<file path="config.mk">
export PLATFORM = asap7
export DESIGN_NAME = dac_sample_feeder
export DESIGN_NICKNAME = d
export VERILOG_FILES = /design/src/rtl/dac_sample_feeder.sv
export SDC_FILE = /design/constraint.sdc
export NUM_CORES = 1
export LEC_CHECK = 0
export BUFFER_PORTS_ARGS = -buffer_cell BUFx2_ASAP7_75t_R
export CORE_ASPECT_RATIO = 1.25
export CORE_MARGIN = 1.5
export CORE_UTILIZATION = 40
export CORNER = BC
export DETAILED_ROUTE_END_ITERATION = 16
export PLACE_DENSITY = 0.6
export REMOVE_ABC_BUFFERS = 1
export SYNTH_ARGS = -nofsm -noshare
export SYNTH_HDL_FRONTEND = slang
export SYNTH_SLANG_ARGS = --single-unit
</file>
<file path="constraint.sdc">
# times in ps, capacitances in fF
create_clock -name clk -period 290 [get_ports clk]
set_input_delay 87 -clock clk [delete_from_list [all_inputs] [get_ports clk]]
set_output_delay 87 -clock clk [all_outputs]
set_load 1 [all_outputs]
</file>
<file path="src/rtl/dac_sample_feeder.sv">
// rtl/dac_sample_feeder.sv - paced FIFO sample source feeding the serial DAC driver
module dac_sample_feeder #(
    parameter int DEPTH_LOG2 = 4,
    parameter int RATE_DIV   = 200
) (
    input  logic                  clk,
    input  logic                  rst_n,
    input  logic                  en,
    input  logic [15:0]           wr_data,
    input  logic                  wr_en,
    output logic                  full,
    output logic [DEPTH_LOG2:0]   level,
    output logic [15:0]           dac_din,
    output logic                  dac_din_vld,
    input  logic                  dac_rdy,
    input  logic                  clr_err,
    output logic                  underflow,
    output logic                  late,
    output logic                  overflow
);

    localparam int                  DEPTH      = 1 << DEPTH_LOG2;
    localparam logic [DEPTH_LOG2:0] LEVEL_FULL = (DEPTH_LOG2 + 1)'(DEPTH);
    localparam logic [DEPTH_LOG2:0] LEVEL_ONE  = (DEPTH_LOG2 + 1)'(1);
    localparam logic [DEPTH_LOG2-1:0] PTR_ONE  = DEPTH_LOG2'(1);
    localparam logic [15:0]         CNT_LAST   = 16'(RATE_DIV - 1);

    logic [15:0]           mem [DEPTH];
    logic [DEPTH_LOG2-1:0] wr_ptr;
    logic [DEPTH_LOG2-1:0] rd_ptr;
    logic [15:0]           cnt;
    logic                  pending;
    logic                  tick;
    logic                  req;
    logic                  push;
    logic                  issue;
    logic                  skip;
    logic                  busy;
    logic [DEPTH_LOG2:0]   level_nxt;

    always_comb begin
        tick  = en && (cnt == CNT_LAST);
        req   = tick || pending;
        // full is the registered pre-edge value, so a write racing a pop on a full FIFO is rejected
        push  = wr_en && !full;
        issue = req && (level != '0) && dac_rdy && !dac_din_vld;
        skip  = req && (level == '0);
        busy  = req && !issue && !skip;
        level_nxt = level;
        if (push && !issue) begin
            level_nxt = level + LEVEL_ONE;
        end else if (issue && !push) begin
            level_nxt = level - LEVEL_ONE;
        end
    end

    always_ff @(posedge clk or negedge rst_n) begin
        if (!rst_n) begin
            cnt <= '0;
        end else if (!en || cnt == CNT_LAST) begin
            cnt <= '0;
        end else begin
            cnt <= cnt + 16'd1;
        end
    end

    always_ff @(posedge clk) begin
        if (push) begin
            mem[wr_ptr] <= wr_data;
        end
    end

    always_ff @(posedge clk or negedge rst_n) begin
        if (!rst_n) begin
            wr_ptr      <= '0;
            rd_ptr      <= '0;
            level       <= '0;
            full        <= 1'b0;
            dac_din     <= '0;
            dac_din_vld <= 1'b0;
            pending     <= 1'b0;
        end else begin
            if (push) begin
                wr_ptr <= wr_ptr + PTR_ONE;
            end
            if (issue) begin
                rd_ptr  <= rd_ptr + PTR_ONE;
                dac_din <= mem[rd_ptr];
            end
            dac_din_vld <= issue;
            level       <= level_nxt;
            full        <= (level_nxt == LEVEL_FULL);
            // at most one slot is ever outstanding; a busy DAC keeps it armed until rdy
            if (!en || issue || skip) begin
                pending <= 1'b0;
            end else if (busy) begin
                pending <= 1'b1;
            end
        end
    end

    always_ff @(posedge clk or negedge rst_n) begin
        if (!rst_n) begin
            underflow <= 1'b0;
            late      <= 1'b0;
            overflow  <= 1'b0;
        end else begin
            underflow <= skip | (underflow & ~clr_err);
            late      <= (tick & pending & ~issue) | (late & ~clr_err);
            overflow  <= (wr_en & full) | (overflow & ~clr_err);
        end
    end

endmodule

</file>
==> results.md, run 1 <==
* Top post-synthesis cells by area: DFFHQNx1 36%, DFFASRHQNx1 9.3%, NAND2x1 9.2%
* Hold/Removal Path Class: input port to async pin
* Worst flop-to-flop path startpoint: cnt[3]$_DFF_PN0_
* Ys Warns at 1
* Status: finished, final reports clean
* Post-synth top area share at 0.3602
* Total Wirelength at around 4.4 mm
* CP max stage delay at about 50 ps
* CTS clk-pin slew, worst paths at 15 ps
* Peak VDD IR at approximately 7700 uV
* Internal cell power at around 4.8 mW
* Slew HR at 0.6584
* 1st-pass router iterations at 4
* Tot GR Track Use at 0.07859
* Library cells used by synthesis at 29
* Setup violators final at 0
* Row Count at a little over 90
* Non-Filler Instances at approximately 1900
* Via count at approximately 14000
* DR vias/cell at ~7.4
* Final clock period utilization by the worst path at 0.9049
* Multi-input gate area at approximately 96 sq um
* Area leader, netlist: DFFHQNx1
* Ports at 48
* Worst slew pin tran at 109.3 ps
* Crit path DAT at between 300 and 400 ps
* Synth cell count leaders: 256 x DFFHQNx1, 219 x NAND2x1, 179 x AO21x1, 172 x INVx1, 149 x NOR2x1
* CP Launch Type: flop
* Pins Over Slew Limit at 0
* Max Fclk at between 3000 and 4000 MHz
* R2R Setup Slk at 28 ps
* Power per cell area at 30950 nW/um^2
* Min Hold Slack at between 30 and 40 ps
* # port buffers at 47
* Yosys reg bits at between 300 and 400
* Setup Skew at roughly 7.0 ps
* CP Capture Type: flop
* Die height at about 28 um
* Seq/Total Area, Yosys at 0.4535
* Ys async rst share at 0.1661
* Synthesis-to-finish area growth at 6.726%
* Slowest-stage cell, CP: DFFASRHQNx1
* Clk Latency, worst-skew pair at 67 ps
* Post-Syn Instances at 1623
* CP max FO at 5
* Worst EP required at 344 ps
* Starting Density at 0.4065
* Synth Cell Area at 207.2 sq um
* Routed Antenna Nets at 0
* Hold-fix buffers at CTS at 0
* DR DRC count at 0
* Worst path cell trace: OR5x1, OR5x1, OR2x2, OR4x1, OR3x1, XOR2x2, AND2x4
* Sw Share at 0.2989
* Clk pwr share at 0.169
* Mapped Avg Cell Area at 0.1277 sq um
* Vias in the first global route at 12110
* Routed len/inst at ~2.4 um
* HPWL Detailed at ~2.7 mm
* CTS tree: done
* Share of cells above drive strength 1 at 0.2369
* H-Tree Level Count at 1
* Cell with the most instances after synthesis: DFFHQNx1
* Final hold violation count at 0
* Placed Instances at around 1800
* Ys flop type: DFFHQNx1
* Sequential share of power at 0.501
* Core Region at 509.8 sq um
* Psw at between 2 and 2.5 mW
* Maxcap violations at 0
* Root Buffer: BUFx8
* Fill count at between 2000 and 2500
* Grt ovf at 0
* CTS Buf Count at 17
* Largest net degree at the start of global routing at 66
* LEAKAGE at 137.4 nW
* Combinational power share at 0.330
* Final #Nets at ~1700
* Iteration-0 DRC Markers at around 360
* Global-route wire length before repair at about 6.7 mm
* RSZ-0062 raised after global routing: false
* CP most frequent cell: OR5x1
* FF-to-FF path depth at 7
* Final core utilization at 0.4338
* Reg2reg end: cnt[15]$_DFF_PN0_
* Sink Count at between 300 and 400
* Setup CP Type: flop to flop
* Tmin final at ~260 ps
* Post-cts sizing count at 0
* Die width at between 20 and 25 um
* Routability cong. at around 0.54
* Post-CTS setup buffers at 0
* Die area at about 660 sq um
* Sequential Area at approximately 94 sq um
* CTS max path bufs at 3
* ANT cells at 0
-- worst max-delay path by stage --
stage,startpoint,depth (start not counted),slack [ps],to
floorplan,rd_ptr[0]$_DFFE_PN0P_,7,-488,dac_din[10]$_DFFE_PN0P_
detailed placement,wr_en,7,25,mem[15][5]$_DFFE_PP_
finish,cnt[3]$_DFF_PN0_,7,28,cnt[15]$_DFF_PN0_
CTS,cnt[3]$_DFF_PN0_,7,28,cnt[15]$_DFF_PN0_
global placement,wr_en,7,30,mem[11][4]$_DFFE_PP_
global route,level[0]$_DFF_PN0_,7,18,rd_ptr[0]$_DFFE_PN0P_
-- power groups by stage --
stage | Sequential (mW) | Combinational (mW) | Clock, mW
after floorplan | 3.45 | 2.00 | 0
after global placement | 3.48 | 2.23 | 0
after detailed placement | 3.49 | 2.24 | 0
after CTS | 3.44 | 2.26 | 1.17
after global routing | 3.47 | 2.37 | 1.21
final | 3.43 | 2.26 | 1.15
-- per-layer routing --
metal | wire, um | share of wire | vias up | track usage
M1 | - | - | 5387 | -
M2 | 1871 | 0.42 | 7831 | 0.1954
M3 | 2182 | 0.49 | 600 | 0.1634
M4 | 316 | 0.071 | 61 | 0.009673
M5 | 72 | 0.016 | 0 | 0.01194
M6 | 0 | 0 | 0 | 0
M7 | 0 | 0 | - | 0
-- layout by cell type (no fill, tap or decap), types with 14 or more instances in the layout --
master	count
AO21x1	179
OA211x2	128
BUFx2	54
DFFASRHQNx1	51
AND3x1	88
TIEHIx1	51
DFFHQNx1	256
NAND2x1	219
OR3x1	88
NOR2x1	149
OA21x2	98
BUFx16f	14
BUFx3	49
INVx1	172
-- logic make-up (layout without fill, tap and decap cells) --
kind of cell	Yosys count	after routing	share of synthesized area
buffers and inverters	303	310	0.08274
xor gates and xnor gates	18	18	0.01393
and+or+nand+nor	580	580	0.2477
AOI/OAI and AO/OA	414	414	0.2019
DFF	307	307	0.4535
other	1	51	0.0002111
-- per-stage QoR --
stage	TNS, ps	power, mW	instance area (sq um)	setup WS, ps
floorplan	-10287	5.447	199.8	-488.2
global placement	0	5.712	214.7	29.93
detailed placement	0	5.730	214.7	25.34
CTS	0	6.860	221.2	28.06
global route	0	7.049	221.2	17.92
finish	0	6.845	221.2	27.57
-- cell type report --
cell class | instances | area share
tie | 51 | 0.01009
timing repair buffer | 108 | 0.04278
inverter | 172 | 0.03402
sequential | 307 | 0.4249
tap | 186 | 0.02452
clock inverter | 3 | 0.001318
clock buffer | 27 | 0.02802
multi-input combinational | 1012 | 0.4343
-- worst max-delay path: cells and delay by family, from the launching register on --
| family | cells | cell delay (ps) |
|---|---|---|
| xor+xnor | 1 | 26 |
| flops | 1 | 50 |
| simple gates | 6 | 172 |
-- sequential cells by signal (all words and copies together), names as in the netlist --
signal	cells
full	1
level	5
dac_din_vld	1
pending	1
late	1
cnt	16
wr_ptr	4
underflow	1
rd_ptr	4
dac_din	16
overflow	1
mem	256
Power figures use the tool's default switching activity.
==> inputs of run 2 (changes only) <==
--- a/config.mk
+++ b/config.mk
@@ -12,7 +12,6 @@
 export CORNER = BC
 export DETAILED_ROUTE_END_ITERATION = 16
 export PLACE_DENSITY = 0.6
-export REMOVE_ABC_BUFFERS = 1
 export SYNTH_ARGS = -nofsm -noshare
 export SYNTH_HDL_FRONTEND = slang
 export SYNTH_SLANG_ARGS = --single-unit
==> results.md, run 2 (synthesis gave the netlist of run 1 again) <==
* CTS tree: done
* Row Count at 93 (unchanged)
* Setup_tns at 0 ps (unchanged)
* Starting Density at 0.4065 (unchanged)
* Final hold violation count at 0 (unchanged)
* Worst EP required at 342 ps (-2 ps)
* Routed wl M4 at 270 um (-15%)
* LEAKAGE at 137.3 nW (about the same)
* Peak VDD IR at 9852 uV (+28%)
* # port buffers at 47 (unchanged)
* CTS Buf Count at 17 (unchanged)
* Die width at 23.36 um (unchanged)
* Clk Latency, worst-skew pair at 67 ps (about the same)
* Setup violators final at 0 (unchanged)
* Hold-fix buffers at CTS at 0 (unchanged)
* ANT cells at 0 (unchanged)
* Grt ovf at 0 (unchanged)
* Max reg flops at 256 (unchanged)
* CP max FO at 16 (+11)
* CP Launch Type: flop
* Core Region at 509.8 sq um (unchanged)
* Largest net degree at the start of global routing at 52 (-21%)
* Iteration-0 DRC Markers at 333 (-8.5%)
* HPWL Detailed at 2.927 mm (+8.7%)
* Post-cts sizing count at 0 (unchanged)
* Total power at 6.844 mW (about the same)
* Tot GR Track Use at 0.07957 (+0.0009754)
* Die height at 28.45 um (unchanged)
* Final #Nets at 1690 (-0.059%)
* Most frequent cells in the layout: 256 x DFFHQNx1, 219 x NAND2x1, 179 x AO21x1
* Total Wirelength at 4.492 mm (+1.1%)
* RSZ-0062 raised after global routing: false
* Crit path DAT at 315 ps (-2 ps)
* Wire length on M2 at 1.788 mm (-4.4%)
* Sink Count at 307 (unchanged)
* Commonest non-fill, non-tap cell in the layout: DFFHQNx1
* Max Fclk at 3809 MHz (about the same)
* M3 routed WL at 2.359 mm (+8.1%)
* Vias in the first global route at 12000 (-0.95%)
* DR DRC count at 0 (unchanged)
* Sequential Area at 93.98 sq um (unchanged)
* CTS max path bufs at 3 (unchanged)
* Leading registers by flop count: mem x256, cnt x16, dac_din x16
* Status: finished, final reports clean
* H-Tree Level Count at 1 (unchanged)
* Worst slew pin tran at 171.4 ps (+62.06 ps)
* Tmin final at 262.5 ps (+0.09900 ps)
* Post-CTS setup buffers at 0 (unchanged)
* Fill count at 2502 (+0.32%)
* Power per cell area at 30970 nW/um^2 (about the same)
* Most flops, register: mem
* Setup CP Type: flop to flop
* Slew HR at 0.4645 (-0.1939)
* Routability cong. at 0.5483 (+1.3%)
* 1st-pass router iterations at 4 (unchanged)
* Multi-input gate area at 96.05 sq um (unchanged)
* DR vias/cell at 7.331 (-1.4%)
* Setup Skew at 6.725 ps (-0.2528 ps)
* Final clock period utilization by the worst path at 0.9053 (about the same)
* CP Capture Type: flop
* Hold/Removal Path Class: input port to flop
* CTS clk-pin slew, worst paths at 16 ps (about the same)
* Die area at 664.5 sq um (unchanged)
* Ports at 48 (unchanged)
* Via count at 13670 (-1.5%)
* Share of cells above drive strength 1 at 0.2360 (-0.0009095)
* Routed Antenna Nets at 0 (unchanged)
* Root Buffer: BUFx8
* Maxcap violations at 0 (unchanged)
* Pins Over Slew Limit at 0 (unchanged)
* Routed len/inst at 2.410 um (+1.2%)
* Min Hold Slack at 37.79 ps (+3.649 ps)
* Synthesis-to-finish area growth at 6.642% (about the same)
* Global-route wire length before repair at 6.697 mm (+0.51%)
## run 2: area by class of cell
type | count | area share
Sequential cell | 307 | 0.4253
Clock inverter | 4 | 0.001320
Inverter | 172 | 0.03404
Multi-Input combinational cell | 1012 | 0.4347
Timing Repair Buffer | 107 | 0.04216
Clock buffer | 25 | 0.02791
Tie cell | 51 | 0.01009
Tap cell | 186 | 0.02454
## run 2: path summary, 6_finish.rpt
kind                                      endpoint  cells past startpoint  slack (ps)                  start
max in group asynchronous    rd_ptr[2]$_DFFE_PN0P_                      1         201                  rst_n
min reg2reg                  mem[13][11]$_DFFE_PP_                      2          45  mem[13][11]$_DFFE_PP_
min in group asynchronous         cnt[8]$_DFF_PN0_                      1          51                  rst_n
min                               cnt[6]$_DFF_PN0_                      2          38                     en
max reg2reg                dac_din[15]$_DFFE_PN0P_                      7          27     level[0]$_DFF_PN0_
max                        dac_din[15]$_DFFE_PN0P_                      7          27     level[0]$_DFF_PN0_
## run 2: metal layers
metal	part of all wire	up-vias	track usage
M7	0	-	0
M6	0	0	0
M5	0.016	0	0.01098
M4	0.060	54	0.01278
M3	0.53	506	0.1772
M2	0.40	7721	0.1816
M1	-	5384	-
## run 2: per-stage QoR
step	setup slack [ps]	instances	area, sq um	utilization
after CTS	30.12	1864	221.0	0.4335
after global placement	33.89	1835	214.5	0.4208
after floorplan	14.46	1673	209.4	-
after global routing	20.47	1864	221.0	0.4335
after detailed placement	31.00	1835	214.5	0.4208
final	27.47	1864	221.0	0.4335
## run 2: critical path, stage by stage (launching register included)
cell	delay, ps
DFFASRHQNx1	55
INVx1	20
OR5x1	34
AND3x1	25
NAND2x1	30
BUFx3	35
OR3x1	23
OA21x2	18
## run 2: where the power goes
part	switching (mW)	leakage, nW	total [mW]	internal (mW)
clock	0.561	6.21	1.16	0.594
sequential	0.550	43.6	3.43	2.88
combinational	0.930	87.4	2.26	1.33
total	2.04	137	6.84	4.80
==> inputs of run 3 (changes only) <==
--- a/config.mk
+++ b/config.mk
@@ -11,7 +11,7 @@
 export CORE_UTILIZATION = 40
 export CORNER = BC
 export DETAILED_ROUTE_END_ITERATION = 16
-export PLACE_DENSITY = 0.6
+export PLACE_DENSITY = 0.59
 export SYNTH_ARGS = -nofsm -noshare
 export SYNTH_HDL_FRONTEND = slang
 export SYNTH_SLANG_ARGS = --single-unit
==> results.md, run 3 (synthesis gave the netlist of run 1 again) <==
* Status: finished, final reports clean
* Setup_tns at 0 ps (unchanged)
* CP Launch Type: flop
* Crit path DAT at 312 ps (-2 ps)
* Crit path max-delay family: simple AND/OR/NAND/NOR gates
* Min Hold Slack at 40.60 ps (+2.804 ps)
* Tot GR Track Use at 0.08078 (+0.001209)
* Synthesis-to-finish area growth at 6.803%
* Leading registers by flop count: mem x256, cnt x16, dac_din x16
* Post-cts sizing count at 0 (unchanged)
* Tmin final at 263.7 ps (+1.155 ps)
* Routed len/inst at 2.422 um (+0.49%)
* DR vias/cell at 7.412 (+1.1%)
* HPWL Detailed at 2.882 mm (-1.5%)
* H-Tree Level Count at 1 (unchanged)
* Most flops, register: mem
* WP buf/inv at 2 (unchanged)
* CTS clk-pin slew, worst paths at 15 ps (about the same)
* Die width at 23.36 um (unchanged)
* CTS tree: done
* Core Region at 509.8 sq um (unchanged)
* Power per cell area at 31050 nW/um^2 (+0.27%)
* Sequential Area at 93.98 sq um (unchanged)
* Pins Over Slew Limit at 0 (unchanged)
* Iteration-0 DRC Markers at 316 (-5.1%)
* Worst slew pin tran at 161.4 ps (-10.01 ps)
* CTS max path bufs at 3 (unchanged)
* Total Wirelength at 4.509 mm (+0.38%)
* RSZ-0062 raised after global routing: false
* Via count at 13800 (+1.0%)
* Total power at 6.873 mW (+0.42%)
* Routed Antenna Nets at 0 (unchanged)
* Setup violators final at 0 (unchanged)
* Setup CP Type: flop to flop
* Root Buffer: BUFx8
* Global-route wire length before repair at 6.790 mm (+1.4%)
* Max Fclk at 3792 MHz (-0.44%)
* Final clock period utilization by the worst path at 0.9093 (+0.003984)
* Slew HR at 0.4958 (+0.03128)
* # port buffers at 47 (unchanged)
* Peak VDD IR at 7522 uV (-24%)
* CP max stage delay at 55 ps (about the same)
* Row Count at 93 (unchanged)
* Worst EP required at 339 ps (-3 ps)
* Post-CTS setup buffers at 0 (unchanged)
* Vias in the first global route at 12090 (+0.75%)
* Commonest non-fill, non-tap cell in the layout: DFFHQNx1
* Die height at 28.45 um (unchanged)
* Final #Nets at 1688 (-0.12%)
* LEAKAGE at 137.8 nW (+0.40%)
* Routability cong. at 0.5582 (+1.8%)
* Maxcap violations at 0 (unchanged)
* Final hold violation count at 0 (unchanged)
* Clk Latency, worst-skew pair at 68 ps (about the same)
* Setup Skew at 7.998 ps (+1.273 ps)
* 1st-pass router iterations at 4 (unchanged)
* Share of cells above drive strength 1 at 0.2351 (-0.0009117)
* Multi-input gate area at 96.05 sq um (unchanged)
* Sink Count at 307 (unchanged)
* ANT cells at 0 (unchanged)
* CP Capture Type: flop
* Grt ovf at 0 (unchanged)
* Hold-fix buffers at CTS at 0 (unchanged)
* Die area at 664.5 sq um (unchanged)
* Starting Density at 0.4065 (unchanged)
* Ports at 48 (unchanged)
* Worst path cell trace: INVx1, OR5x1, AND3x1, NAND2x1, BUFx3, OR3x1, OA21x2
* DR DRC count at 0 (unchanged)
* Slowest-stage cell, CP: DFFASRHQNx1
* Most frequent cells in the layout: 256 x DFFHQNx1, 219 x NAND2x1, 179 x AO21x1
* CTS Buf Count at 17 (unchanged)
* Max reg flops at 256 (unchanged)
* Hold/Removal Path Class: input port to flop
* Fill count at 2508 (+0.24%)
* CP max FO at 12 (-4)
* Largest net degree at the start of global routing at 66 (+27%)
## run 3: cell types whose count changed in the layout (fill, tap and decap cells not counted), sizes merged
cell,previous run,this run
BUF,132,130
## run 3: worst paths after layout
kind,start,end,slack [ps],cells past startpoint
setup reg to reg,level[0]$_DFF_PN0_,dac_din[0]$_DFFE_PN0P_,26,7
hold / removal,clr_err,underflow$_DFF_PN0_,41,3
max in group asynchronous,rst_n,wr_ptr[3]$_DFFE_PN0P_,204,1
setup / recovery,level[0]$_DFF_PN0_,dac_din[0]$_DFFE_PN0P_,26,7
min in group asynchronous,rst_n,cnt[9]$_DFF_PN0_,56,1
hold reg to reg,mem[11][3]$_DFFE_PP_,mem[11][3]$_DFFE_PP_,45,2
## run 3: power by group
group | internal, mW | switching, mW | total [mW]
Sequential | 2.88 | 0.550 | 3.43
Clock | 0.607 | 0.573 | 1.18
Combinational | 1.33 | 0.932 | 2.26
Total | 4.82 | 2.05 | 6.87
## run 3: layer usage
| layer | routed length, um | GRT usage | part of all wire | vias to the layer above |
|---|---|---|---|---|
| M1 | - | - | - | 5380 |
| M5 | 81 | 0.01260 | 0.018 | 0 |
| M3 | 2299 | 0.1751 | 0.51 | 555 |
| M7 | 0 | 0 | 0 | - |
| M4 | 301 | 0.01137 | 0.067 | 56 |
| M2 | 1827 | 0.1904 | 0.41 | 7810 |
| M6 | 0 | 0 | 0 | 0 |
## run 3: layout make-up
class,instances,area share
Clock buffer,25,0.02820
Clock inverter,4,0.001976
Inverter,172,0.03399
Multi-Input combinational cell,1012,0.4340
Sequential cell,307,0.4246
Tap cell,186,0.02451
Tie cell,51,0.01008
Timing Repair Buffer,105,0.04262
## run 3: worst register-to-register path, stage delays in order, from the launching register on
cell         delay, ps
DFFASRHQNx1         55
INVx1               21
OR5x1               34
AND3x1              24
NAND2x1             34
BUFx3               31
OR3x1               29
OA21x2              20
## run 3: through the flow
stage / cell area (sq um) / utilization / instances / setup WS (ps)
final: 221.3 / 0.4341 / 1862 / 26.31
after global routing: 221.3 / 0.4341 / 1862 / 16.04
after CTS: 221.3 / 0.4341 / 1862 / 27.92
after detailed placement: 214.6 / 0.4210 / 1833 / 30.09
after global placement: 214.6 / 0.4210 / 1833 / 30.11
after floorplan: 209.4 / - / 1673 / 14.46
